Note: the PDK is modified. The flow below ran on IHP SG13G2 with a modified .lib file, in which the cells' delays, pin capacitances and power were randomly rescaled. The results are therefore not those of the original IHP SG13G2. The other PDK files (.lef, .gds, wire RC) are unchanged.

[config.mk]
export PLATFORM = ihp-sg13g2
export DESIGN_NAME = simd_mul_result_collector
export DESIGN_NICKNAME = d
export VERILOG_FILES = /design/src/rtl/simd_mul_result_collector.sv
export SDC_FILE = /design/constraint.sdc
export NUM_CORES = 1
export LEC_CHECK = 0
export ABC_CLOCK_PERIOD_IN_PS = 2120
export BUFFER_PORTS_ARGS = -buffer_cell sg13g2_buf_2
export CORE_MARGIN = 24
export CORE_UTILIZATION = 50
export CTS_CLUSTER_SIZE = 7
export DETAILED_ROUTE_END_ITERATION = 10
export HOLD_SLACK_MARGIN = 0.02
export LIB_FILES = /design/modified/sg13g2_stdcell_typ_1p20V_25C.lib
export PLACE_DENSITY_LB_ADDON = 0.2
export RECOVER_POWER = 100
export SYNTH_ARGS = -nofsm -noshare
export SYNTH_HDL_FRONTEND = slang
export SYNTH_SLANG_ARGS = --single-unit
export TNS_END_PERCENT = 30
[constraint.sdc]
create_clock -name clk_i -period 2.12 [get_ports clk_i]
set_input_delay 0.318 -clock clk_i [delete_from_list [all_inputs] [get_ports clk_i]]
set_output_delay 0.318 -clock clk_i [all_outputs]
set_load 0.02 [all_outputs]
[src/rtl/simd_mul_result_collector.sv]
// Small synchronous FIFO with registered storage and a head view.
// Latency: a pushed entry is visible at the head one cycle later.
// Backpressure: the caller must not push when full or pop when empty.
module sync_fifo #(
    parameter int unsigned Width = 8,
    parameter int unsigned Depth = 4
) (
    input  logic                    clk_i,
    input  logic                    rst_ni,
    input  logic                    push_vld,
    input  logic [Width-1:0]        push_dat,
    input  logic                    pop_vld,
    output logic [Width-1:0]        head_dat,
    output logic                    full,
    output logic                    empty,
    output logic [$clog2(Depth):0]  cnt
);
    localparam int unsigned PtrW = $clog2(Depth);
    localparam int unsigned CntW = PtrW + 1;

    logic [Width-1:0] mem [Depth];
    logic [PtrW-1:0]  wr_ptr, rd_ptr;
    logic [CntW-1:0]  cnt_q;

    always_ff @(posedge clk_i) begin
        if (!rst_ni) begin
            wr_ptr <= '0;
            rd_ptr <= '0;
            cnt_q  <= '0;
        end else begin
            if (push_vld) wr_ptr <= wr_ptr + PtrW'(1);
            if (pop_vld)  rd_ptr <= rd_ptr + PtrW'(1);
            case ({push_vld, pop_vld})
                2'b10:   cnt_q <= cnt_q + CntW'(1);
                2'b01:   cnt_q <= cnt_q - CntW'(1);
                default: ;
            endcase
        end
    end

    always_ff @(posedge clk_i) begin
        if (push_vld) mem[wr_ptr] <= push_dat;
    end

    assign head_dat = mem[rd_ptr];
    assign full     = (cnt_q == CntW'(Depth));
    assign empty    = (cnt_q == '0);
    assign cnt      = cnt_q;

    assert property (@(posedge clk_i) disable iff (!rst_ni) !(push_vld && full));
    assert property (@(posedge clk_i) disable iff (!rst_ni) !(pop_vld && empty));
endmodule

// Collects SIMD multiplier results for one instruction and writes them to the lane VRF.
// Latency: accepted result reaches vrf_req_o one cycle later; done_o one cycle after last grant.
// Backpressure: ready_o drops while the FIFO is full (independent of vrf_gnt_i) or all bytes are in.
module simd_mul_result_collector #(
    parameter int unsigned Depth     = 4,
    parameter int unsigned CntWidth  = 16,
    parameter int unsigned AddrWidth = 32
) (
    input  logic                 clk_i,
    input  logic                 rst_ni,
    input  logic                 insn_valid_i,
    output logic                 insn_ready_o,
    input  logic [CntWidth-1:0]  insn_vl_bytes_i,
    input  logic [AddrWidth-1:0] insn_vd_addr_i,
    input  logic [63:0]          result_i,
    input  logic [7:0]           mask_i,
    input  logic                 valid_i,
    output logic                 ready_o,
    output logic                 vrf_req_o,
    output logic [AddrWidth-1:0] vrf_addr_o,
    output logic [63:0]          vrf_wdata_o,
    output logic [7:0]           vrf_be_o,
    input  logic                 vrf_gnt_i,
    output logic                 done_o
);
    typedef struct packed {
        logic [63:0] dat;
        logic [7:0]  be;
    } entry_t;

    typedef enum logic [1:0] {IDLE, ACTIVE, DRAIN} state_e;

    localparam int unsigned FifoCntW = $clog2(Depth) + 1;

    state_e               state_q, state_d;
    logic [CntWidth-1:0]  rx_rem_q, beat_bytes;
    logic [AddrWidth-1:0] wr_addr_q;
    logic [7:0]           tail_mask;
    logic                 insn_acc, zero_len, push, pop, last_beat, drain_done;
    logic                 fifo_full, fifo_empty, done_q, done_zl_q;
    logic [FifoCntW-1:0]  fifo_cnt;
    entry_t               push_entry, head_entry;

    assign zero_len   = (insn_vl_bytes_i == '0);
    assign insn_acc   = insn_valid_i && insn_ready_o;
    assign push       = valid_i && ready_o;
    assign pop        = vrf_req_o && vrf_gnt_i;
    assign tail_mask  = (rx_rem_q >= CntWidth'(8)) ? 8'hFF : ((8'd1 << rx_rem_q[2:0]) - 8'd1);
    assign beat_bytes = (rx_rem_q >= CntWidth'(8)) ? CntWidth'(8) : rx_rem_q;
    assign last_beat  = push && (rx_rem_q <= CntWidth'(8));
    // DRAIN finishes in the cycle the FIFO is (or is about to become) empty.
    assign drain_done = (state_q == DRAIN) &&
                        (fifo_empty || ((fifo_cnt == FifoCntW'(1)) && pop));

    assign push_entry.dat = result_i;
    assign push_entry.be  = mask_i & tail_mask;

    sync_fifo #(
        .Width ($bits(entry_t)),
        .Depth (Depth)
    ) u_fifo (
        .clk_i    (clk_i),
        .rst_ni   (rst_ni),
        .push_vld (push),
        .push_dat (push_entry),
        .pop_vld  (pop),
        .head_dat (head_entry),
        .full     (fifo_full),
        .empty    (fifo_empty),
        .cnt      (fifo_cnt)
    );

    always_ff @(posedge clk_i) begin
        if (!rst_ni) state_q <= IDLE;
        else         state_q <= state_d;
    end

    always_comb begin
        state_d = state_q;
        case (state_q)
            IDLE:    if (insn_acc && !zero_len) state_d = ACTIVE;
            ACTIVE:  if (last_beat)             state_d = DRAIN;
            DRAIN:   if (drain_done)            state_d = IDLE;
            default:                            state_d = IDLE;
        endcase
    end

    always_comb begin
        insn_ready_o = 1'b0;
        ready_o      = 1'b0;
        case (state_q)
            IDLE:    insn_ready_o = 1'b1;
            ACTIVE:  ready_o      = !fifo_full && (rx_rem_q != '0);
            default: ;
        endcase
    end

    always_ff @(posedge clk_i) begin
        if (!rst_ni) begin
            rx_rem_q  <= '0;
            wr_addr_q <= '0;
            done_q    <= 1'b0;
            done_zl_q <= 1'b0;
        end else begin
            if (insn_acc)  rx_rem_q <= insn_vl_bytes_i;
            else if (push) rx_rem_q <= rx_rem_q - beat_bytes;
            if (insn_acc)  wr_addr_q <= insn_vd_addr_i;
            else if (pop)  wr_addr_q <= wr_addr_q + AddrWidth'(8);
            done_q    <= (insn_acc && zero_len) || drain_done;
            done_zl_q <= insn_acc && zero_len;
        end
    end

    assign vrf_req_o   = !fifo_empty;
    assign vrf_addr_o  = wr_addr_q;
    assign vrf_wdata_o = vrf_req_o ? head_entry.dat : 64'd0;
    assign vrf_be_o    = vrf_req_o ? head_entry.be  : 8'd0;
    assign done_o      = done_q;

    // Back-to-back done is only legal when the second one comes from a zero-length instruction.
    assert property (@(posedge clk_i) disable iff (!rst_ni) (done_q && $past(done_q)) |-> done_zl_q);
endmodule
[ihp-sg13g2_excerpts/config.mk]
# From ihp-sg13g2/config.mk (excerpt)
# A value set with ?= is a default, which the design's own settings replace.
export DONT_USE_CELLS += \
sg13g2_lgcp_1 \
sg13g2_sighold \
sg13g2_slgcp_1 \
sg13g2_dfrbp_2
export IO_PLACER_V ?= Metal2
export IO_PLACER_H ?= Metal3
export CORE_MARGIN ?= 17.5
export PLACE_DENSITY ?= 0.65
export MIN_ROUTING_LAYER    ?= Metal2
export MAX_ROUTING_LAYER    ?= Metal5
[ihp-sg13g2_excerpts/tech.lef]
# From ihp-sg13g2/lef/sg13g2_tech.lef (excerpt)
LAYER Metal1
  TYPE ROUTING ;
  DIRECTION HORIZONTAL ;
  PITCH 0.42 ;
  WIDTH 0.16 ;
END Metal1
LAYER Metal2
  TYPE ROUTING ;
  DIRECTION VERTICAL ;
  PITCH 0.48 ;
  WIDTH 0.20 ;
END Metal2
LAYER Metal3
  TYPE ROUTING ;
  DIRECTION HORIZONTAL ;
  PITCH 0.42 ;
  WIDTH 0.20 ;
END Metal3
LAYER Metal4
  TYPE ROUTING ;
  DIRECTION VERTICAL ;
  PITCH 0.48 ;
  WIDTH 0.20 ;
END Metal4
LAYER Metal5
  TYPE ROUTING ;
  DIRECTION HORIZONTAL ;
  PITCH 0.42 ;
  WIDTH 0.20 ;
END Metal5
# From ihp-sg13g2/lef/sg13g2_stdcell.lef (excerpt)
SITE CoreSite
  CLASS CORE ;
  SIZE 0.48 BY 3.78 ;
END CoreSite
[ihp-sg13g2_excerpts/setRC.tcl]
# From ihp-sg13g2/setRC.tcl (excerpt)
# kohm/um and pF/um, for estimates until the routed wires are extracted.
set_layer_rc -layer Metal2 -resistance 2.53519E-03 -capacitance 1.69121E-04
set_layer_rc -layer Metal3 -resistance 1.54329E-03 -capacitance 1.82832E-04
set_layer_rc -layer Metal4 -resistance 6.31424E-04 -capacitance 1.66454E-04
set_layer_rc -layer Metal5 -resistance 6.84051E-04 -capacitance 8.57431E-05
set_wire_rc -signal -resistance 2.07259E-03 -capacitance 1.73072E-04
set_wire_rc -clock -resistance 2.48603E-03 -capacitance 1.44812E-04
[ihp-sg13g2_excerpts/modified/cells.lib]
/* Modified .lib (not the original IHP SG13G2 values) */
/* Excerpt of the modified library that the flow read. Cells: for some kinds of gate, the type with
   the most total area after synthesis of run 1. It also covers part of the worst setup path after
   layout of run 1. Delay tables are given for some arcs of that path, cut to the rows and columns
   near its slews and loads. The other tables are samples, cut to their first index points.
   Everything else is left out. */
/* /design/modified/sg13g2_stdcell_typ_1p20V_25C.lib (modified) */
library (sg13g2_stdcell_typ_1p20V_25C) {
  delay_model : table_lookup;
  capacitive_load_unit (1,pf);
  leakage_power_unit : "1pW";
  time_unit : "1ns";
  voltage_unit : "1V";
  nom_voltage : 1.2;
  power_lut_template (POWER_7x7ds1) {
    variable_1 : input_transition_time;
    variable_2 : total_output_net_capacitance;
  }
  lu_table_template (TIMING_DELAY_7x7ds1) {
    variable_1 : input_net_transition;
    variable_2 : total_output_net_capacitance;
  }
  power_lut_template (passive_POWER_7x1ds1) {
    variable_1 : input_transition_time;
  }
  cell (sg13g2_a21oi_1) {
    area : 9.072;
    cell_leakage_power : 68.6862;
    pin (Y) {
      direction : "output";
      function : "!((A1*A2)+B1)";
      timing () {
        related_pin : "A1";
        timing_sense : negative_unate;
        timing_type : combinational;
        cell_rise (TIMING_DELAY_7x7ds1) {
          index_1 ("0.0186, 0.0966, 0.174");
          index_2 ("0.001, 0.0234, 0.039");
          values ( \
            "0.0755254, 0.287712, 0.432665", \
            "0.116963, 0.339971, 0.485607", \
            "0.139646, 0.383908, 0.531397" \
          );
        }
      }
    }
    pin (A1) {
      direction : "input";
      capacitance : 0.00316462;
    }
    pin (A2) {
      direction : "input";
      capacitance : 0.00320196;
    }
    pin (B1) {
      direction : "input";
      capacitance : 0.0030222;
    }
  }
  cell (sg13g2_and2_1) {
    area : 9.072;
    cell_leakage_power : 88.0704;
    pin (X) {
      direction : "output";
      function : "(A*B)";
      timing () {
        related_pin : "A";
        timing_sense : positive_unate;
        timing_type : combinational;
        cell_fall (TIMING_DELAY_7x7ds1) {
          index_1 ("0.0186, 0.0966, 0.174");
          index_2 ("0.001, 0.0234");
          values ( \
            "0.0981021, 0.195399", \
            "0.156491, 0.256213", \
            "0.192884, 0.295395" \
          );
        }
      }
      internal_power () {
        related_pin : "B";
        rise_power (POWER_7x7ds1) {
          index_1 ("0.0186, 0.0966");
          index_2 ("0.001, 0.0234");
          values ( \
            "0.00858198, 0.00902399", \
            "0.00831123, 0.00870691" \
          );
        }
      }
    }
    pin (A) {
      direction : "input";
      capacitance : 0.00246628;
    }
    pin (B) {
      direction : "input";
      capacitance : 0.00246004;
    }
  }
  cell (sg13g2_buf_1) {
    area : 7.2576;
    cell_leakage_power : 62.8807;
    pin (X) {
      direction : "output";
      function : "A";
    }
    pin (A) {
      direction : "input";
      capacitance : 0.00201442;
    }
  }
  cell (sg13g2_buf_16) {
    area : 45.36;
    pin (X) {
      direction : "output";
      function : "A";
      timing () {
        related_pin : "A";
        timing_sense : positive_unate;
        timing_type : combinational;
        cell_fall (TIMING_DELAY_7x7ds1) {
          index_1 ("0.0186, 0.0966");
          index_2 ("0.001, 0.3744, 0.624");
          values ( \
            "0.106678, 0.218956, 0.279377", \
            "0.169265, 0.283731, 0.344003" \
          );
        }
      }
    }
    pin (A) {
      direction : "input";
      capacitance : 0.0151744;
    }
  }
  cell (sg13g2_buf_2) {
    area : 9.072;
    pin (X) {
      direction : "output";
      function : "A";
      timing () {
        related_pin : "A";
        timing_sense : positive_unate;
        timing_type : combinational;
        cell_fall (TIMING_DELAY_7x7ds1) {
          index_1 ("0.0186, 0.0966, 0.174");
          index_2 ("0.001, 0.0468");
          values ( \
            "0.103171, 0.20714", \
            "0.164486, 0.270652", \
            "0.204798, 0.314183" \
          );
        }
      }
    }
    pin (A) {
      direction : "input";
      capacitance : 0.00233114;
    }
  }
  cell (sg13g2_buf_8) {
    area : 23.5872;
    pin (X) {
      direction : "output";
      function : "A";
      timing () {
        related_pin : "A";
        timing_sense : positive_unate;
        timing_type : combinational;
        cell_fall (TIMING_DELAY_7x7ds1) {
          index_1 ("0.0186, 0.0966");
          index_2 ("0.001, 0.1872");
          values ( \
            "0.106539, 0.217307", \
            "0.169335, 0.282147" \
          );
        }
      }
    }
    pin (A) {
      direction : "input";
      capacitance : 0.00762354;
    }
  }
  cell (sg13g2_dfrbpq_1) {
    area : 48.9888;
    cell_leakage_power : 255.258;
    pin (Q) {
      direction : "output";
      function : "IQ";
    }
    pin (CLK) {
      direction : "input";
      capacitance : 0.00307434;
      internal_power () {
        rise_power (passive_POWER_7x1ds1) {
          index_1 ("0.0186, 0.0966, 0.174");
          values ( \
            "0.00972118, 0.00938124, 0.00940447" \
          );
        }
      }
    }
    pin (D) {
      direction : "input";
      capacitance : 0.00157578;
    }
    pin (RESET_B) {
      direction : "input";
      capacitance : 0.00564619;
    }
    ff (IQ,IQN) {
      clear : "RESET_B'";
      clocked_on : "CLK";
      next_state : "D";
    }
  }
  cell (sg13g2_dfrbpq_2) {
    area : 50.8032;
    pin (Q) {
      direction : "output";
      function : "IQ";
      timing () {
        related_pin : "CLK";
        timing_sense : non_unate;
        timing_type : rising_edge;
        cell_fall (TIMING_DELAY_7x7ds1) {
          index_1 ("0.0186, 0.0966");
          index_2 ("0.001, 0.0468");
          values ( \
            "0.191815, 0.263544", \
            "0.235029, 0.306675" \
          );
        }
      }
    }
    pin (CLK) {
      direction : "input";
      capacitance : 0.00308476;
    }
    pin (D) {
      direction : "input";
      capacitance : 0.00157984;
    }
    pin (RESET_B) {
      direction : "input";
      capacitance : 0.0056951;
    }
    ff (IQ,IQN) {
      clear : "RESET_B'";
      clocked_on : "CLK";
      next_state : "D";
    }
  }
  cell (sg13g2_inv_1) {
    area : 5.4432;
    cell_leakage_power : 39.062;
    pin (Y) {
      direction : "output";
      function : "!(A)";
      timing () {
        related_pin : "A";
        timing_sense : negative_unate;
        timing_type : combinational;
        cell_rise (TIMING_DELAY_7x7ds1) {
          index_1 ("0.0186, 0.0966");
          index_2 ("0.001, 0.0234");
          values ( \
            "0.0273511, 0.112913", \
            "0.0529784, 0.169414" \
          );
        }
      }
    }
    pin (A) {
      direction : "input";
      capacitance : 0.00341227;
    }
  }
  cell (sg13g2_mux2_1) {
    area : 18.144;
    cell_leakage_power : 238.949;
    pin (X) {
      direction : "output";
      function : "(!S*A0)+(S*A1)";
      timing () {
        related_pin : "A0";
        timing_sense : positive_unate;
        timing_type : combinational;
        cell_rise (TIMING_DELAY_7x7ds1) {
          index_1 ("0.0186, 0.0966, 0.174");
          index_2 ("0.001, 0.0234");
          values ( \
            "0.112756, 0.213546", \
            "0.163441, 0.264706", \
            "0.197932, 0.300472" \
          );
        }
      }
      internal_power () {
        related_pin : "S";
        rise_power (POWER_7x7ds1) {
          index_1 ("0.0186, 0.0966, 0.174");
          index_2 ("0.001, 0.0234, 0.039");
          values ( \
            "0.00835063, 0.00870078, 0.00872608", \
            "0.0082666, 0.00859899, 0.00865272", \
            "0.00823789, 0.00850515, 0.00856182" \
          );
        }
      }
    }
    pin (A0) {
      direction : "input";
      capacitance : 0.00241908;
    }
    pin (A1) {
      direction : "input";
      capacitance : 0.00250961;
    }
    pin (S) {
      direction : "input";
      capacitance : 0.00439377;
    }
  }
  cell (sg13g2_nand2_1) {
    area : 7.2576;
    cell_leakage_power : 73.9335;
    pin (Y) {
      direction : "output";
      function : "!(A*B)";
      timing () {
        related_pin : "A";
        timing_sense : negative_unate;
        timing_type : combinational;
        cell_rise (TIMING_DELAY_7x7ds1) {
          index_1 ("0.0186, 0.0966, 0.174");
          index_2 ("0.001, 0.0234, 0.039");
          values ( \
            "0.0302149, 0.115524, 0.173028", \
            "0.0581284, 0.172252, 0.231807", \
            "0.0720585, 0.2172, 0.283867" \
          );
        }
      }
    }
    pin (A) {
      direction : "input";
      capacitance : 0.00320338;
    }
    pin (B) {
      direction : "input";
      capacitance : 0.00330571;
    }
  }
  cell (sg13g2_nor2_1) {
    area : 7.2576;
    cell_leakage_power : 74.6312;
    pin (Y) {
      direction : "output";
      function : "!(A+B)";
      timing () {
        related_pin : "A";
        timing_sense : negative_unate;
        timing_type : combinational;
        cell_rise (TIMING_DELAY_7x7ds1) {
          index_1 ("0.0186, 0.0966, 0.174");
          index_2 ("0.001, 0.0234, 0.039");
          values ( \
            "0.0612439, 0.252459, 0.383536", \
            "0.0957915, 0.297898, 0.429417", \
            "0.114563, 0.337546, 0.470742" \
          );
        }
      }
    }
    pin (A) {
      direction : "input";
      capacitance : 0.00316231;
    }
    pin (B) {
      direction : "input";
      capacitance : 0.00303582;
    }
  }
  cell (sg13g2_o21ai_1) {
    area : 9.072;
    cell_leakage_power : 92.4472;
    pin (Y) {
      direction : "output";
      function : "!((A1+A2)*B1)";
      timing () {
        related_pin : "A1";
        timing_sense : negative_unate;
        timing_type : combinational;
        cell_rise (TIMING_DELAY_7x7ds1) {
          index_1 ("0.0186, 0.0966, 0.174");
          index_2 ("0.001, 0.0234");
          values ( \
            "0.0989254, 0.330968", \
            "0.141115, 0.378927", \
            "0.168548, 0.419972" \
          );
        }
      }
    }
    pin (A1) {
      direction : "input";
      capacitance : 0.0032704;
    }
    pin (A2) {
      direction : "input";
      capacitance : 0.00324038;
    }
    pin (B1) {
      direction : "input";
      capacitance : 0.00311334;
    }
  }
  cell (sg13g2_or3_1) {
    area : 12.7008;
    cell_leakage_power : 73.1538;
    pin (X) {
      direction : "output";
      function : "(A+B+C)";
      timing () {
        related_pin : "C";
        timing_sense : positive_unate;
        timing_type : combinational;
        cell_fall (TIMING_DELAY_7x7ds1) {
          index_1 ("0.0186, 0.0966, 0.174");
          index_2 ("0.001, 0.0234");
          values ( \
            "0.145306, 0.241694", \
            "0.182283, 0.279512", \
            "0.212031, 0.310945" \
          );
        }
      }
    }
    pin (A) {
      direction : "input";
      capacitance : 0.00272394;
    }
    pin (B) {
      direction : "input";
      capacitance : 0.00265401;
    }
    pin (C) {
      direction : "input";
      capacitance : 0.00252323;
    }
  }
  cell (sg13g2_tiehi) {
    area : 7.2576;
    cell_leakage_power : 31.9364;
    pin (L_HI) {
      direction : "output";
      function : "1";
    }
  }
  cell (sg13g2_xnor2_1) {
    area : 14.5152;
    cell_leakage_power : 97.3835;
    pin (Y) {
      direction : "output";
      function : "!(A^B)";
      timing () {
        related_pin : "A";
        timing_sense : non_unate;
        timing_type : combinational;
        cell_rise (TIMING_DELAY_7x7ds1) {
          index_1 ("0.0186, 0.0966");
          index_2 ("0.001, 0.0234");
          values ( \
            "0.0707149, 0.24234", \
            "0.106519, 0.284158" \
          );
        }
      }
    }
    pin (A) {
      direction : "input";
      capacitance : 0.00663371;
    }
    pin (B) {
      direction : "input";
      capacitance : 0.00600421;
    }
  }
}
(results with the modified .lib)
# [After elaboration in Yosys (flattened, before gate mapping)]
# Memories as Yosys holds them, arrays and structs flattened. A register that Yosys moved wholly into a read port is not among the register bits.
# Index checks and enable logic that the tools add are counted.
[totals] n_memories=1 reg_bits=58 input_bits=125 elab_cells=69 ram_bits=288 output_inout_bits=108
[classes] shift=1 order_cmp=2 eq_ne=9 bitwise_logic=1 n_reduce_logical=22 addsub=7 n_mux=19
[memory_table] name="u_fifo.mem" depth=4 width=72 read_ports=1 rd_ports_with_merged_regs=1 write_ports=1 line_no="21" text="logic [Width-1:0] mem [Depth];"
[ops] cell="$mux 32" n=2
[ops] cell="$mux 64" n=1
[ops] cell="$mux 16" n=3
[ops] cell="$add 32x4->32 const B" n=1
[ops] cell="$ge 16x4->1 const B" n=1
[ops] cell="$le 16x4->1 const B" n=1
[ops] cell="$logic_not 16->1" n=1
[ops] cell="$mux 8" n=2
[ops] cell="$reduce_bool 16->1" n=1
[ops] cell="$sub 16x16->16" n=1
[ops] cell="$mux 2" n=5
[ops] cell="$logic_and 1x1->1" n=9
[ops] cell="$and 8x8->8" n=1
[ops] cell="$shl 1x3->8 const A" n=1
[ops] cell="$sub 8x1->8 const B" n=1
[ops] cell="$ne 2x2->1 const B" n=3
[ops] cell="$pmux 2 s3" n=1
[ops] cell="$pmux 3 s2" n=1
[ops] cell="$reduce_bool 2->1" n=3
[ops] cell="$add 2x1->2 const B" n=2
[ops] cell="$eq 2x1->1 const B" n=2
[ops] cell="$eq 2x2->1 const B" n=2
[ops] cell="$mux 1" n=4
[ops] cell="$add 3x1->3 const B" n=1
[ops] cell="8 further kinds" n=11

# [Depth between registers and ports, before layout]
# Gate-level depths: netlist of run 1.
[logic_depth] word_depth=8 ltp_mapped=10 ltp_nobuf=5

# [Modules after synthesis]
# Synthesis of run 1 repeated with hierarchy kept, for this count alone.
[hier_totals] cells_unflattened=1224 area_unflattened_um2=31432.6
[by_module_without_submodules] module="sync_fifo" instances=1 seq_area_each_um2=14549.7 area_each_um2=24661.3 cells_each=746
[by_module_without_submodules] module="simd_mul_result_collector" instances=1 seq_area_each_um2=2498.4 area_each_um2=6771.3 cells_each=478

# [Worst setup path after synthesis of run 1]
# No wires, ideal clock.
[synth_path] path_type="reg2reg" from="register wr_addr_q[7] (netlist: vrf_addr_o[7])" to="register wr_addr_q[31] (netlist: vrf_addr_o[31])" n_path_buf=3 synth_period_minus_slack_ns=2.162 stages_incl_launch_ff=9 arrival_time_ns=1.990 setup_slack_ns=-0.042 path_cell_list="dfrbpq_1 -> buf_1 -> and4_1 -> buf_1 -> nand4_1 -> buf_1 -> nor4_1 -> xnor2_1 -> a21oi_1"
[synth_between] elab_chain_len=3
[synth_rtl] element="start: declaration" line_no="90" text="logic [AddrWidth-1:0] wr_addr_q;"
[synth_rtl] element="start signal: assignment" line_no="160" text="if (insn_acc) wr_addr_q <= insn_vd_addr_i;"
[synth_rtl] element="start signal: assignment" line_no="161" text="else if (pop) wr_addr_q <= wr_addr_q + AddrWidth'(8);"
[synth_rtl] element="$add 32x4->32" line_no="161"
[synth_rtl] element="$mux 32" line_no="161"
[synth_rtl] element="$mux 32" line_no="160"
# No other way between the ends. The select of a mux whose other input is x is not followed.
# A chain may end at the register's enable or synchronous reset.

# [Worst setup path in the final report of run 1]
[layout_path] from="register u_fifo.cnt_q[0] (netlist: u_fifo.cnt[0])" to="output vrf_wdata_o[0]"
[layout_between] elab_chain_len=2
[layout_rtl] element="start: declaration" line_no="23" text="logic [CntW-1:0] cnt_q;"
[layout_rtl] element="start signal: assignment" line_no="34" text="2'b10: cnt_q <= cnt_q + CntW'(1);"
[layout_rtl] element="start signal: assignment" line_no="35" text="2'b01: cnt_q <= cnt_q - CntW'(1);"
[layout_rtl] element="$logic_not 3->1" line_no="47" text="assign empty = (cnt_q == '0);"
[layout_rtl] element="$mux 64" line_no="169" text="assign vrf_wdata_o = vrf_req_o ? head_entry.dat : 64'd0;"
[layout_rtl] element="end: declaration" line_no="74" text="output logic [63:0] vrf_wdata_o,"
# No other way between the ends.

# [The excerpt's cells in the synthesized netlist of run 1]
[synth_cells_by_type] lib_cell="dfrbpq_1" n=348 area_um2=17048.1
[synth_cells_by_type] lib_cell="mux2_1" n=256 area_um2=4644.9
[synth_cells_by_type] lib_cell="and2_1" n=83 area_um2=753.0
[synth_cells_by_type] lib_cell="o21ai_1" n=81 area_um2=734.8
[synth_cells_by_type] lib_cell="buf_1" n=63 area_um2=457.2
[synth_cells_by_type] lib_cell="xnor2_1" n=30 area_um2=435.5
[synth_cells_by_type] lib_cell="nand2_1" n=57 area_um2=413.7
[synth_cells_by_type] lib_cell="buf_8" n=17 area_um2=401.0
[synth_cells_by_type] lib_cell="a21oi_1" n=44 area_um2=399.2
[synth_cells_by_type] lib_cell="nor2_1" n=31 area_um2=225.0
[synth_cells_by_type] lib_cell="buf_2" n=24 area_um2=217.7
[synth_cells_by_type] lib_cell="buf_16" n=3 area_um2=136.1
[synth_cells_by_type] lib_cell="inv_1" n=15 area_um2=81.6
[synth_cells_by_type] lib_cell="or3_1" n=3 area_um2=38.1
[synth_cells_by_type] lib_cell="tiehi" n=1 area_um2=7.3
[synth_cells_by_type] lib_cell="types not in the excerpt (19)" n=213 area_um2=4307.3
[synth_cells_by_type] lib_cell="all cells" n=1269 area_um2=30300.4

# [Worst setup path after layout of run 1, arc by arc]
# With extracted wires. A load is pins plus wire; the timer also models wire resistance, so a delay can differ from the table's value at that load.
[layout_path_start] path_type="reg2out" launch_clock_arrival_ns=0.6018
[layout_arcs] lib_cell="dfrbpq_2" pins="CLK->Q" edge_in_out="rise->fall" input_wire_delay_ns=0.0000 input_transition_ns=0.0466 output_load_pF=0.0148 arc_delay_ns=0.2288
[layout_arcs] lib_cell="buf_8" pins="A->X" edge_in_out="fall->fall" input_wire_delay_ns=0.0001 input_transition_ns=0.0410 output_load_pF=0.0063 arc_delay_ns=0.1277
[layout_arcs] lib_cell="or3_1" pins="C->X" edge_in_out="fall->fall" input_wire_delay_ns=0.0000 input_transition_ns=0.0319 output_load_pF=0.0114 arc_delay_ns=0.1961
[layout_arcs] lib_cell="buf_8" pins="A->X" edge_in_out="fall->fall" input_wire_delay_ns=0.0001 input_transition_ns=0.0750 output_load_pF=0.0514 arc_delay_ns=0.1820
[layout_arcs] lib_cell="buf_16" pins="A->X" edge_in_out="fall->fall" input_wire_delay_ns=0.0007 input_transition_ns=0.0591 output_load_pF=0.1168 arc_delay_ns=0.1707
[layout_arcs] lib_cell="buf_8" pins="A->X" edge_in_out="fall->fall" input_wire_delay_ns=0.0052 input_transition_ns=0.0650 output_load_pF=0.0279 arc_delay_ns=0.1599
[layout_arcs] lib_cell="and2_1" pins="A->X" edge_in_out="fall->fall" input_wire_delay_ns=0.0001 input_transition_ns=0.0454 output_load_pF=0.0078 arc_delay_ns=0.1477
[layout_arcs] lib_cell="buf_2" pins="A->X" edge_in_out="fall->fall" input_wire_delay_ns=0.0001 input_transition_ns=0.0601 output_load_pF=0.0269 arc_delay_ns=0.1949
[layout_capture] arrival_time_ns=2.0167 required_time_ns=1.8020 setup_slack_ns=-0.2147

(results with the modified .lib)
==> results_dict.tcl, run 1 <==
set metrics [dict create \
    use_metal2_pct 23.0 \
    grt_most_used_layer "Metal2" \
    fin_skew_ps 21.8 \
    drv_cap 0 \
    drtIter0Drc 575 \
    finalCriticalPeriod_ps 2330 \
    slowest_stage "dfrbpq_2" \
    violations "negative setup slack" \
    synth.avg_cell_area_sq_um 23.9 \
    dp.final_hpwl_mm 46.3 \
    tap_cells 0 \
    placed_cell_area_sq_um 36300 \
    p_total_mw 17.5 \
    clk_pin_slew_worst_paths_ps 50 \
    cts-htree-levels 3 \
    core_area_sq_um 59500 \
    endpoint_kind "primary output" \
    powerDensity_nw_per_um2 411 \
    antenna_found_initial 0 \
    grtUsagemetal3_pct 14.2 \
    slowest_delay_ps 230 \
    hold_violations 0 \
    worstMarginPinSlew_ps 502 \
    die_w_um 294 \
    ys.flop_type "dfrbpq_1" \
    cts.sinks 348 \
    drt_pre_antenna_iters 5 \
    n_antenna_cell 0 \
    clk_latency_ps 610 \
    grt_pass1_vias 12700 \
    grt_overflow 0 \
    fin_cells 2143 \
    syn-instance-count 1269 \
    drive_above_1_share_pct 20.0 \
    hold_class "input pin to register" \
    grt.total_usage_pct 9.08 \
    numPortBuffers 232 \
    die-area_sq_um 86500 \
    crit_top_cell "buf_8" \
    p_leak_nw 856 \
    avgRoutedWirePerCell_um 28.8 \
    vias_per_cell 5.58 \
    io_pins 233 \
    drt_wl_total_mm 61.7 \
    dp.cells 1945 \
    status "complete, but fails checks" \
    synth_warnings 1 \
    drv_fanout 0 \
    rows 64 \
    hp-start "insn_vl_bytes_i[15]" \
    ys_types 34 \
    critPathLaunch "u_fifo.cnt[0]" \
    final_cell_area_sq_um 42500 \
    layout_common_cells "tiehi (348), dfrbpq_1 (345), mux2_1 (256)" \
    gp_congestion 0.521 \
    initial_utilization_pct 51.0 \
    grt_max_degree 9 \
    gr-usage-metal4_pct 0.0748 \
    utilization_pct 71.4 \
    cts_root_buf "buf_8" \
    numCtsBuffers 59 \
    synth.yosys.seq_area_share_pct 56.3 \
    setup_ws_ps -215 \
    r2r-start "rx_rem_q[12]" \
    nets 2263 \
    cp.required_ps 1800 \
    die_y_um 294 \
    finalCritPeriodShare_pct 110 \
    cp_max_fo 8 \
    fin_setup_tns_ps -22190 \
    syn_area_sq_um 30300 \
    drtAntennaViolNets 0 \
    grt_pass1_wl_mm 92.1 \
    setup_violations 229 \
    max_freq_mhz 428 \
    vias 11900 \
    startpoint_type "register" \
    drc 0 \
    cts_buffer_depth 3 \
    rsz0062_at_grt "true" \
    ys_ff_latch 348 \
    worstSetupPathType "register to primary output" \
    cts_tree "built" \
    ir_worst_vdd_mv 27.4 \
    final_common_cell "tiehi" \
    maxSlewViolCount 0 \
    worstPathArrival_ps 2020 \
    slew_headroom_pct 80.0 \
    syn_to_final_growth_pct 40.1 \
    cp_cell_sequence "buf_8 -> or3_1 -> buf_8 -> buf_16 -> buf_8 -> and2_1 -> buf_2" \
]
routing by layer:
metal | up-vias | routed length (um)
Metal2 | 5421 | 34600
Metal1 | 6327 | -
Metal5 | - | 19
Metal3 | 199 | 25800
Metal4 | 2 | 1290
worst max-delay path, delay by kind of cell (launching register included):
kind,cells,cell delay [ps]
and+or+nand+nor,2,350
DFF,1,230
buffers and inverters,5,830
kinds of logic (layout without fill, tap and decap cells):
| family | Yosys count | after routing | synth area share, % |
|---|---|---|---|
| DFF | 348 | 348 | 56.3 |
| muxes | 328 | 328 | 24.4 |
| and+or+nand+nor | 296 | 296 | 9.01 |
| AOI/OAI and AO/OA | 135 | 135 | 4.18 |
| buffers and inverters | 127 | 654 | 4.51 |
| xor gates and xnor gates | 34 | 34 | 1.63 |
| other | 1 | 348 | 0.0240 |
cells in the mapped netlist (6+ instances only):
cell / number / share of area (%)
dfrbpq_1: 348 / 56
mux2_1: 256 / 15
and2_1: 83 / 2.5
o21ai_1: 81 / 2.4
mux4_1: 72 / 9.1
buf_1: 63 / 1.5
nand2_1: 57 / 1.4
a21oi_1: 44 / 1.3
nor2_1: 31 / 0.74
xnor2_1: 30 / 1.4
buf_2: 24 / 0.72
nand3_1: 24 / 0.72
nor3_1: 22 / 0.66
nand4_1: 19 / 0.68
buf_8: 17 / 1.3
inv_1: 15 / 0.27
nor4_1: 14 / 0.50
and4_1: 10 / 0.48
nand2b_1: 9 / 0.27
and3_1: 8 / 0.34
nor2b_1: 6 / 0.18
through the flow:
| step | setup slack [ps] | hold WS (ps) |
|---|---|---|
| global route | -381 | 21.6 |
| floorplan | -17.2 | 330 |
| global placement | 13.3 | 341 |
| CTS | -283 | 20.0 |
| finish | -215 | 53.1 |
| detailed placement | -195 | 351 |
worst paths after layout:
| path | to | slack [ps] | cells after the start |
|---|---|---|---|
| worst max-delay path | vrf_wdata_o[0] | -210 | 7 |
| worst min-delay path | rx_rem_q[15] | 50 | 3 |
| worst max register to register | u_fifo.mem[1][54] | -170 | 10 |
| worst min register to register | u_fifo.mem[1][1] | 360 | 2 |
state kept, by name, indices dropped and copies added, names as in the netlist, named ones only:
name,count
vrf_addr_o,32
u_fifo.wr_ptr,2
u_fifo.rd_ptr,2
state_q,2
rx_rem_q,16
u_fifo.mem,288
u_fifo.cnt,3
done_o,1
final cells by class:
class                      instances  area, sq um
tie                              348         2530
clock buffer                      65         2750
clock inverter                     1         7.26
timing repair buffer             573         8140
fill                            2393        17000
multi-input combinational        793        11900
inverter                          15         81.6
sequential                       348        17100
report_power, final:
| part | total (mW) | internal, mW | switching [mW] |
|---|---|---|---|
| combinational | 2.79 | 1.61 | 1.18 |
| sequential | 9.40 | 9.04 | 0.358 |
| clock | 5.28 | 3.26 | 2.02 |
repair_timing:
action,4_1_cts,5_1_grt
endpoints found under the hold margin,105,61
pin swaps,16,25
gates resized for setup,99,54
setup endpoints to repair,147,358
setup buffers,9,41
hold buffers,56,28
Power figures use the tool's default switching activity.
==> inputs of run 2 (changes only) <==
--- a/config.mk
+++ b/config.mk
@@ -6,5 +6,5 @@
 export NUM_CORES = 1
 export LEC_CHECK = 0
-export ABC_CLOCK_PERIOD_IN_PS = 2120
+export ABC_CLOCK_PERIOD_IN_PS = 2360
 export BUFFER_PORTS_ARGS = -buffer_cell sg13g2_buf_2
 export CORE_MARGIN = 24
==> constraint.sdc (replaced) <==
create_clock -name clk_i -period 2.36 [get_ports clk_i]
set_input_delay 0.118 -clock clk_i [delete_from_list [all_inputs] [get_ports clk_i]]
set_output_delay 0.118 -clock clk_i [all_outputs]
set_load 0.02 [all_outputs]
(results with the modified .lib)
==> results_dict.tcl, run 2 (synthesized netlist as in run 1, its figures left out) <==
set metrics [dict create \
    status "finished clean" \
    grt_pass1_wl_mm 92.4 \
    worstSetupPathType "register to primary output" \
    drive_above_1_share_pct 17.8 \
    avgRoutedWirePerCell_um 28.8 \
    p_int_mw 12.3 \
    r2r_cells 9 \
    antenna_found_initial 0 \
    top_layer_used "Metal4" \
    nets 2211 \
    clk_pin_slew_worst_paths_ps 50 \
    maxSlewViolCount 0 \
    drt_pre_antenna_iters 7 \
    tap_cells 0 \
    grt.total_usage_pct 9.09 \
    wl_metal3_mm 25.7 \
    slew_headroom_pct 82.0 \
    drtIter0Drc 691 \
    numPortBuffers 232 \
    switching_share_pct 20.3 \
    pwr-share-clk_pct 30.6 \
    drc 0 \
    drv_fanout 0 \
    syn_to_final_growth_pct 35.1 \
    fin_skew_ps 26.7 \
    wl_metal2_mm 33.0 \
    cts_root_buf "buf_8" \
    largest_reg_flops 288 \
    final_cell_area_sq_um 40900 \
    p_leak_nw 879 \
    regMostFlops "u_fifo.mem" \
    worstPathArrival_ps 2180 \
    hold_violations 0 \
    gp_congestion 0.525 \
    worstMarginPinSlew_ps 452 \
    dr_wl_metal4_mm 1.56 \
    combPwrFrac_pct 14.8 \
    core_area_sq_um 59500 \
    final_common_cell "tiehi" \
    drt_wl_total_mm 60.3 \
    setup_violations 0 \
    max_freq_mhz 435 \
    grt_overflow 0 \
    p_sw_mw 3.14 \
    clk_latency_ps 610 \
    grt_pass1_vias 12900 \
    rows 64 \
    finalCritPeriodShare_pct 97.3 \
    cts-htree-levels 3 \
    die_w_um 294 \
    startpoint_type "register" \
    dp.final_hpwl_mm 44.9 \
    vias 11800 \
    p_total_mw 15.5 \
    whs_path_depth 5 \
    cts.sinks 348 \
    finalCriticalPeriod_ps 2300 \
    cts_tree "built" \
    drtAntennaViolNets 0 \
    n_antenna_cell 0 \
    die-area_sq_um 86500 \
    drv_cap 0 \
    powerDensity_nw_per_um2 378 \
    vias_per_cell 5.65 \
    layout_common_cells "tiehi (348), dfrbpq_1 (343), mux2_1 (256)" \
    cts_buffer_depth 3 \
    cp_max_fo 5 \
    initial_utilization_pct 51.0 \
    io_pins 233 \
    ir_worst_vdd_mv 5.08 \
    placed_cell_area_sq_um 35300 \
    cp.required_ps 2240 \
    numCtsBuffers 59 \
    seqPwrFrac_pct 54.6 \
    grt_max_degree 9 \
    hold_class "input pin to register" \
    die_y_um 294 \
    endpoint_kind "primary output" \
    rsz0062_at_grt "true" \
]
==> run 2: cell count changes in the layout (fill, tap and decap cells not counted), sizes merged <==
cell	previous run	this run
dlygate4sd3	84	123
buf	554	463
==> run 2: final cells by class <==
class                      instances  area (sq um)
clock buffer                      65          2750
sequential                       348         17100
tie                              348          2530
timing repair buffer             521          6620
fill                            2539         18500
clock inverter                     1          7.26
inverter                          15          81.6
multi-input combinational        793         11900
==> run 2: repair_timing <==
item / 4_1_cts / 5_1_grt
setup endpoints to repair: 165 / 264
pin swaps: 4 / 9
setup buffers: 3 / 9
cloned: 0 / 0
hold endpoints to repair: 338 / 0
gates resized for setup: 42 / 77
hold buffers: 123 / 0
==> run 2: worst paths after layout <==
path                    start                end  slack (ps)
max reg2reg      rx_rem_q[10]  u_fifo.mem[2][67]         140
max              rx_rem_q[10]            ready_o          60
min                   valid_i   u_fifo.mem[2][1]         260
min reg2reg  u_fifo.mem[1][6]   u_fifo.mem[1][6]         370
==> run 2: through the flow <==
step           hold slack (ps)  utilization [%]  setup slack, ps  TNS (ps)  std cells
2_1_floorplan              256                -              198         0       1616
3_3_place_gp               342             59.4            -29.9      -146       1889
3_5_place_dp               353             59.4             -562    -13580       1890
4_1_cts                    181             67.8             -125      -133       2082
5_1_grt                    218             68.9            -85.5      -161       2091
6_report                   257             68.9             63.5         0       2091
==> run 2: layer usage <==
layer / up-vias / GRT usage, %
Metal4: 0 / 0.344
Metal1: 6226 / -
Metal5: - / 0
Metal3: 193 / 14.0
Metal2: 5400 / 23.0
==> run 2: worst max-delay path, stage by stage (launching register included) <==
cell and delay, ps:
dfrbpq_2 250, nor4_2 270, nand4_1 250, buf_2 250, buf_1 180, and2_2 210, buf_8 160
==> run 2: power groups by stage <==
stage	Sequential [mW]	Combinational (mW)	Clock [mW]
global placement	8.53	2.03	0
detailed placement	8.56	2.07	0
CTS	8.46	2.22	4.79
finish	8.45	2.28	4.74
floorplan	8.44	1.51	0
global route	8.53	2.49	5.01
==> inputs of run 3 (changes only) <==
- RECOVER_POWER: 100 -> unset
(results with the modified .lib)
==> results_dict.tcl, run 3 (synthesized netlist as in run 1, its figures left out) <==
set metrics [dict create \
    multi_input_area_sq_um 11900 \
    clk_latency_ps 610 \
    utilization_pct 69.0 \
    dp.cells 1890 \
    max_freq_mhz 433 \
    dp.final_hpwl_mm 44.9 \
    layout_common_cells "tiehi (348), dfrbpq_1 (343), mux2_1 (256)" \
    core_area_sq_um 59500 \
    cts_root_buf "buf_8" \
    drtIter0Drc 696 \
    worstPathArrival_ps 2190 \
    tap_cells 0 \
    numPortBuffers 232 \
    setup_violations 0 \
    die_y_um 294 \
    numCtsBuffers 59 \
    initial_utilization_pct 51.0 \
    hold_end "u_fifo.mem[0][2]" \
    die-area_sq_um 86500 \
    avgRoutedWirePerCell_um 28.8 \
    cp.required_ps 2240 \
    n_antenna_cell 0 \
    rsz0062_at_grt "true" \
    powerDensity_nw_per_um2 378 \
    cp_max_fo 5 \
    gp_congestion 0.525 \
    fin_skew_ps 22.6 \
    drtAntennaViolNets 0 \
    status "finished clean" \
    r2r_cells 9 \
    drive_above_1_share_pct 19.5 \
    rows 64 \
    r2r_end "u_fifo.mem[2][67]" \
    hold_class "input pin to register" \
    cts_tree "built" \
    vias_per_cell 5.64 \
    maxSlewViolCount 0 \
    p_leak_nw 880 \
    grt_pass1_wl_mm 92.4 \
    die_w_um 294 \
    grt_overflow 0 \
    whs_path_depth 4 \
    cts_buffer_depth 3 \
    largest_reg_flops 288 \
    drc 0 \
    grt_pass1_vias 12900 \
    fin_cells 2091 \
    finalCriticalPeriod_ps 2310 \
    final_common_cell "tiehi" \
    regMostFlops "u_fifo.mem" \
    grt_max_degree 9 \
    clk_pin_slew_worst_paths_ps 50 \
    rrSetupSlack_ps 150 \
    cts.sinks 348 \
    antenna_found_initial 0 \
    drt_pre_antenna_iters 4 \
    cts-htree-levels 3 \
    vias 11800 \
    drv_cap 0 \
    slew_headroom_pct 82.1 \
    nets 2211 \
    fin_setup_tns_ps 0 \
    r2r-start "rx_rem_q[10]" \
    final-seq-area_sq_um 17100 \
    worstMarginPinSlew_ps 448 \
    drt_wl_total_mm 60.2 \
    hp-start "valid_i" \
    hold_violations 0 \
    finalCritPeriodShare_pct 97.9 \
    syn_to_final_growth_pct 35.3 \
    drv_fanout 0 \
    n_fill_cell 2520 \
    io_pins 233 \
    startpoint_type "register" \
    endpoint_kind "primary output" \
    worstSetupPathType "register to primary output" \
    grt.total_usage_pct 9.09 \
    ir_worst_vdd_mv 5.07 \
]
-- run 3: critical path, cell delays in order, from the launching register on --
cell and delay, ps:
dfrbpq_2 250, nor4_2 270, nand4_1 250, buf_2 250, buf_1 180, and2_2 220
buf_8 170
-- run 3: power by group --
group          total [mW]  internal (mW)  switching (mW)
Combinational        2.29           1.30           0.991
Sequential           8.45           8.12           0.335
Clock                4.74           2.93            1.81
-- run 3: repair_timing --
| action | CTS | global route |
|---|---|---|
| pin swaps | 4 | 9 |
| gates resized for setup | 42 | 77 |
| setup endpoints to repair | 165 | 264 |
| cloned | 0 | 0 |
| setup buffers | 3 | 9 |
| hold buffers | 123 | 0 |
| hold endpoints to repair | 338 | 0 |
-- run 3: layer usage --
metal / vias to the layer above / global-route usage, % / wire (um)
Metal3: 207 / 14.0 / 25700
Metal2: 5370 / 23.0 / 32900
Metal4: 2 / 0.344 / 1650
Metal1: 6223 / - / -
Metal5: - / 0 / 4
-- run 3: per-stage QoR --
stage | hold WS [ps] | area [sq um] | power (mW) | setup slack, ps
detailed placement | 353 | 35300 | 10.6 | -562
CTS | 181 | 40300 | 15.5 | -125
global route | 218 | 41000 | 16.0 | -85.5
global placement | 342 | 35300 | 10.6 | -29.9
finish | 252 | 41000 | 15.5 | 50.1
floorplan | 256 | 32800 | 9.94 | 198
-- run 3: layout make-up --
type                    count  share of cell area [%]
clock buffers              65                    6.71
clock inverters             1                  0.0177
inverters                  15                   0.199
multi-input cells         793                    29.0
flip-flops and latches    348                    41.6
tie cells                 348                    6.16
repair buffers            521                    16.3
-- run 3: how the worst max path moves through the flow --
stage | from | to | slack [ps] | depth (start not counted)
final | rx_rem_q[10] | ready_o | 50 | 6
after global routing | rx_rem_q[10] | ready_o | -90 | 6
after CTS | rx_rem_q[10] | ready_o | -130 | 6
after detailed placement | rx_rem_q[9] | u_fifo.mem[3][45] | -560 | 7
after global placement | rx_rem_q[2] | u_fifo.mem[3][39] | -30 | 6
after floorplan | vrf_addr_o[7] | vrf_addr_o[31] | 200 | 8
